[config.mk]
export PLATFORM = ihp-sg13g2
export DESIGN_NAME = fp_norm_round_pipe
export DESIGN_NICKNAME = d
export VERILOG_FILES = /design/src/rtl/fp_norm_round_pipe.sv
export SDC_FILE = /design/constraint.sdc
export NUM_CORES = 1
export LEC_CHECK = 0
export ABC_AREA = 0
export BUFFER_PORTS_ARGS = -buffer_cell sg13g2_buf_2
export CAP_MARGIN = 20
export CORE_MARGIN = 17
export CORE_UTILIZATION = 40
export DETAILED_ROUTE_END_ITERATION = 16
export PLACE_DENSITY_LB_ADDON = 0.1
export RECOVER_POWER = 25
export SKIP_CTS_REPAIR_TIMING = 1
export SKIP_LAST_GASP = 1
export SYNTH_ARGS = -nofsm -noshare
export SYNTH_HDL_FRONTEND = slang
export SYNTH_SLANG_ARGS = --single-unit
[constraint.sdc]
create_clock -name clk -period 2.73 [get_ports clk]
set_input_delay 0.273 -clock clk [delete_from_list [all_inputs] [get_ports clk]]
set_output_delay 0.273 -clock clk [all_outputs]
set_load 0.1 [all_outputs]
[src/rtl/fp_norm_round_pipe.sv]
// fp_norm_round_pipe
//   Two-stage normalize + round-to-nearest-even back end for the FP add/sub
//   datapath. Stage 1 normalizes the raw adder mantissa. Stage 2 rounds it,
//   selects zero/inf/flush/normal, and registers the packed result.
//
//   Optional build macro: FPNR_FLAGS_EN adds the out_flags port.
//
// Ports
//   clk, reset          clock, synchronous active-high reset
//   in_valid/in_ready   input handshake (in_ready = pipeline advance)
//   in_mant             {carry, hidden, fraction[MAN_W-1:0], G, R, S}
//   in_exp              biased exponent before normalization
//   in_sign             result sign
//   out_valid/out_ready output handshake
//   out_result          {sign, exponent, fraction}
//   out_flags           {overflow, underflow, inexact, zero} (FPNR_FLAGS_EN)
module fp_norm_round_pipe #(
  parameter int EXP_W = 8,
  parameter int MAN_W = 23
) (
  input  logic                   clk,
  input  logic                   reset,
  input  logic                   in_valid,
  output logic                   in_ready,
  input  logic [MAN_W+4:0]       in_mant,
  input  logic [EXP_W-1:0]       in_exp,
  input  logic                   in_sign,
  output logic                   out_valid,
  input  logic                   out_ready,
  output logic [EXP_W+MAN_W:0]   out_result
`ifdef FPNR_FLAGS_EN
  ,
  output logic [3:0]             out_flags
`endif
);

  localparam int STAGES = 2;
  localparam int XW     = EXP_W + 2;          // signed internal exponent
  localparam int LZW    = $clog2(MAN_W + 2);  // holds 0..MAN_W+1
  localparam logic signed [XW-1:0] EXP_MAX = XW'((1 << EXP_W) - 1);

  // Normalized mantissa is {hidden, fraction, G, R, S}.
  typedef struct packed {
    logic                  sign;
    logic                  zero;
    logic signed [XW-1:0]  exp;
    logic [MAN_W+3:0]      mant;
  } s1_t;

  logic              adv;
  logic [STAGES:1]   vld_pipe_d, vld_pipe_q;
  s1_t               s1_n, s1_d, s1_q;
  logic [EXP_W+MAN_W:0] res_n, res_d, res_q;
  logic [LZW-1:0]    lzc;
  logic signed [XW-1:0] base_exp;

  assign adv        = !vld_pipe_q[STAGES] || out_ready;
  assign in_ready   = adv;
  assign out_valid  = vld_pipe_q[STAGES];
  assign out_result = res_q;

  // ---- stage 1: normalize ----
  always_comb begin
    // Highest set bit of {hidden, fraction} wins (ascending scan, last hit).
    lzc = LZW'(MAN_W + 1);
    for (int i = 0; i <= MAN_W; i++)
      if (in_mant[i+3]) lzc = LZW'(MAN_W - i);

    base_exp  = $signed({2'b00, in_exp});
    s1_n      = '0;
    s1_n.sign = in_sign;
    s1_n.zero = (in_mant == '0);
    if (!s1_n.zero) begin
      if (in_mant[MAN_W+4]) begin
        // Right shift by one; the bit falling off R joins the sticky.
        s1_n.mant = {in_mant[MAN_W+4:2], |in_mant[1:0]};
        s1_n.exp  = base_exp + XW'(1);
      end else if (in_mant[MAN_W+3]) begin
        s1_n.mant = in_mant[MAN_W+3:0];
        s1_n.exp  = base_exp;
      end else begin
        // Cancellation: G/R/S move up behind the LSB, zeros fill in.
        s1_n.mant = in_mant[MAN_W+3:0] << lzc;
        s1_n.exp  = base_exp - XW'(lzc);
      end
    end
  end

  // ---- stage 2: round (RNE) and result select ----
  logic                 r_up, r_ovf, r_unf, r_inx;
  logic [MAN_W+1:0]     r_sum;
  logic signed [XW-1:0] r_exp;
  logic [MAN_W-1:0]     r_frac;

  always_comb begin
    r_up   = s1_q.mant[2] & (s1_q.mant[1] | s1_q.mant[0] | s1_q.mant[3]);
    r_sum  = {1'b0, s1_q.mant[MAN_W+3:3]} + {{(MAN_W+1){1'b0}}, r_up};
    r_exp  = s1_q.exp;
    r_frac = r_sum[MAN_W-1:0];
    if (r_sum[MAN_W+1]) begin
      // Round carried past the hidden bit: renormalize.
      r_frac = r_sum[MAN_W:1];
      r_exp  = s1_q.exp + XW'(1);
    end
    r_inx = |s1_q.mant[2:0];
    r_ovf = 1'b0;
    r_unf = 1'b0;
    res_n = {s1_q.sign, r_exp[EXP_W-1:0], r_frac};
    if (s1_q.zero) begin
      res_n = {s1_q.sign, {(EXP_W+MAN_W){1'b0}}};
    end else if (r_exp >= EXP_MAX) begin
      res_n = {s1_q.sign, {EXP_W{1'b1}}, {MAN_W{1'b0}}};
      r_ovf = 1'b1;
    end else if (r_exp[XW-1] || (r_exp == '0)) begin
      res_n = {s1_q.sign, {(EXP_W+MAN_W){1'b0}}};
      r_unf = 1'b1;
    end
  end

  // ---- pipeline registers: everything holds while stalled ----
  always_comb begin
    vld_pipe_d = adv ? {vld_pipe_q[STAGES-1:1], in_valid} : vld_pipe_q;
    s1_d       = (adv && in_valid)    ? s1_n  : s1_q;
    res_d      = (adv && vld_pipe_q[1]) ? res_n : res_q;
  end

  always_ff @(posedge clk) begin
    if (reset) begin
      vld_pipe_q <= '0;
      s1_q       <= '0;
      res_q      <= '0;
    end else begin
      vld_pipe_q <= vld_pipe_d;
      s1_q       <= s1_d;
      res_q      <= res_d;
    end
  end

`ifdef FPNR_FLAGS_EN
  logic [3:0] flags_d, flags_q;
  always_comb
    flags_d = (adv && vld_pipe_q[1]) ? {r_ovf, r_unf, r_inx, s1_q.zero} : flags_q;
  always_ff @(posedge clk) begin
    if (reset) flags_q <= '0;
    else       flags_q <= flags_d;
  end
  assign out_flags = flags_q;
`else
  logic unused_flags;
  assign unused_flags = r_ovf ^ r_unf ^ r_inx;
`endif

endmodule

==> flow_summary.toml <==
[outcome]
run_status = "complete, but fails checks"
violations = "fanout limit"

[yosys]
synth_compound_gate_area_share_pct = 15.7
synth_top_flop_cell = "dfrbpq_1"
muxShareOfSynthArea_pct = 13.1
synth_top_cells_by_area = "dfrbpq_1, mux4_1, mux2_1"
post-synth-top-count-cell = "nand2_1"
synth_comb_area_leader = "simple AND/OR/NAND/NOR gates"
seq_area_frac_synth_pct = 33.5
synthDominantAreaCellType = "dfrbpq_1"
ys.warnings.count = 1
yosys.area_share.xor_xnor_pct = 4.62
syn_area_per_cell_sq_um = 14.8
synth.lib_cells_used.distinct = 35
syn-cell-area_sq_um = 10700
post_synth_inst_count = 723
ys_ff_latch = 73
simple_gate_share_of_the_synthesized_area_pct = 24.7
netlist.area_leader.share_pct = 33.5
synth.cells.most_frequent = "nand2_1, dfrbpq_1, o21ai_1"

[global_routing]
grt_antenna_before_repair = 0
first_global_vias = 5785
grt_first_pass_wirelength_mm = 37.9
maximum_number_of_pins_on_one_net_before_global_route_repair = 17
grt.overflow.total = 0
track_usage_pct = 8.33

[layout]
fill_cells = 1602
stdcell_count = 876
design.final.nets = 912
final_layout_size_suffix_gt1_share_pct = 9.25
area.growth.synth_to_final_pct = 15.3
num_antenna_cells = 0
finish.utilization_pct = 47.7
finish.instance_area_sq_um = 12300

[worst_setup_path]
endpoint_kind = "register"
worst_path_fanout_max = 8
start_kind = "input port"
timing.critical_path.max_delay_family = "compound AO/OA/AOI/OAI gates"
worst_path_most_repeated_cell = "a221oi_1"
worst_ep_required_time_ns = 2.90
worstSetupPathType = "in -> reg"
slowest_stage = "o21ai_1"
worstReg2RegStart = "s1_q[3]"
timing.critical_path.buf_inv = 3
r2r_cells = 10
rr_endpoint = "out_result[22]"
cp_cell_sequence = "buf_2, buf_1, nor2b_1, or3_1, a221oi_1, o21ai_1, buf_8, mux2_1, mux2_1, a221oi_1, nand2_1, a221oi_1, nor2_1"
arrival_ns = 2.27
cpPeakStageDelay_ns = 0.49
regToRegSetupSlack_ns = 0.72

[clocking]
max_clock_buf_depth = 2
cts-htree-levels = 4
tritoncts = "done"
clkSlewWorstSetupHoldPaths_ns = 0.03
clock_tree.root_cell = "buf_8"
total_number_of_clock_tree_sinks = 73
clk-insertion-delay-late_ns = 0.29
cts-buffers-inserted = 17

[pwr]
totalPowerFinal_mw = 3.27
leakagePower_nw = 894
vdd.ir_drop.worst_mv = 6.47
cellPowerDensity_nw_per_um2 = 265

[min_path]
timing.hold.worst_endpoint = "s1_q[38]"
hp-class = "in -> reg"
min_path_cells = 3
hold_path.startpoint = "in_sign"

[route]
route.vias.total = 5571
drt_wl_total_mm = 24.0
first_pass_iters = 4
final_routed_wire_length_divided_by_cell_count_microns = 27.4
number_of_drc_violations_after_detailed_routing_iteration_0 = 272
route.detailed.drc = 0
route.antenna.remaining_nets = 0
vias_per_cell = 6.36

[floorplanning]
std_cell_rows = 42
dieHeight_microns = 197
start_util_pct = 41.4
floorplan.io_pins = 75
width_of_the_chip_microns = 197
well_tap_count = 0
die_outline_area_sq_um = 39000
core_sq_um = 25800

[place]
gp_congestion = 0.547
placement.cell_area_sq_um = 11600
dp_hpwl_mm = 19.5
port-buffer-count = 74
post-place-cells = 852
pre_cts_worst_setup_slack_ns = 0.345

[sta]
max-slew-margin-rel_pct = 77.3
timing_worst_slew_pin_value_ns = 0.570
fin_crit_sh_pct = 77.1
setup_tns_ns = 0
grt_setup_unrepaired = "false"
final_hold_viol_count = 0
final_period_minus_worst_setup_slack_ns = 2.10
maxClockFrequency_ghz = 0.475
worst_setup_margin_ns = 0.626
number_of_max_fanout_violations_in_the_final_report = 1
finalSetupViolCount = 0
fin_worst_hold_slack_ns = 0.151
finClkSkew_ns = 0.00228
report.final.slew_viol_count = 0

[run]
max_cap_viol_count = 0
[cell type report]
cell class	instances	area, sq um	share of cell area [%]
multi-input cells	552	6210	50.4
flip-flops and latches	73	3580	29.0
repair buffers	136	1120	9.07
clock buffers	17	749	6.08
tie cells	73	530	4.30
inverters	18	98.0	0.795
clock inverters	7	38.1	0.309
[registers in the layout (all words and copies together), names as in the netlist]
signal,flops
out_result,32
vld_pipe_q,2
s1_q,39
[report_power, final]
part / internal (mW) / switching, mW
registers: 1.52 / 0.0377
clock network: 0.883 / 0.363
logic: 0.177 / 0.284
[tightest hold or removal path: stages]
cell and delay [ns]:
buf_2 0.06, nand2_1 0.03, a21oi_1 0.05
[layout by cell type (no fill, tap or decap), drive strengths merged]
master / netlist / routed
buf: 79 / 153
nand2: 84 / 84
dfrbpq: 73 / 73
tiehi: 1 / 73
o21ai: 72 / 72
nor2: 55 / 55
a21oi: 51 / 51
mux2: 37 / 37
nand3: 32 / 32
inv: 18 / 25
nor4: 23 / 23
nor3: 20 / 20
a221oi: 19 / 19
mux4: 19 / 19
xnor2: 19 / 19
and2: 19 / 19
a22oi: 16 / 16
xor2: 15 / 15
nor2b: 11 / 11
nand2b: 9 / 9
or2: 9 / 9
a21o: 9 / 9
nand4: 9 / 9
or4: 7 / 7
and4: 6 / 6
and3: 6 / 6
or3: 4 / 4
nand3b: 1 / 1
[cell families after synthesis]
kind of cell | Yosys count
compound gates | 167
mux | 56
simple gates | 295
buf+inv | 97
other cells | 1
xor+xnor | 34
flops | 73
[worst max-delay path by stage]
stage / startpoint / end / slack, ns / cells past startpoint
after floorplan: in_mant[18] / s1_q[13] / 0.83 / 11
after global placement: in_mant[8] / s1_q[10] / 0.36 / 13
after detailed placement: in_mant[11] / s1_q[19] / 0.35 / 13
after CTS: s1_q[3] / out_result[22] / 0.65 / 10
after global routing: in_mant[11] / s1_q[19] / 0.44 / 13
final: in_mant[11] / s1_q[19] / 0.63 / 13
[layer usage]
| layer | GRT usage [%] | share of wire (%) | routed length [microns] |
|---|---|---|---|
| Metal4 | 0.488 | 3.7 | 886 |
| Metal2 | 19.1 | 48 | 11600 |
| Metal5 | 0 | 0.042 | 10 |
| Metal3 | 14.3 | 48 | 11500 |
(Power assumes the default switching activity.)
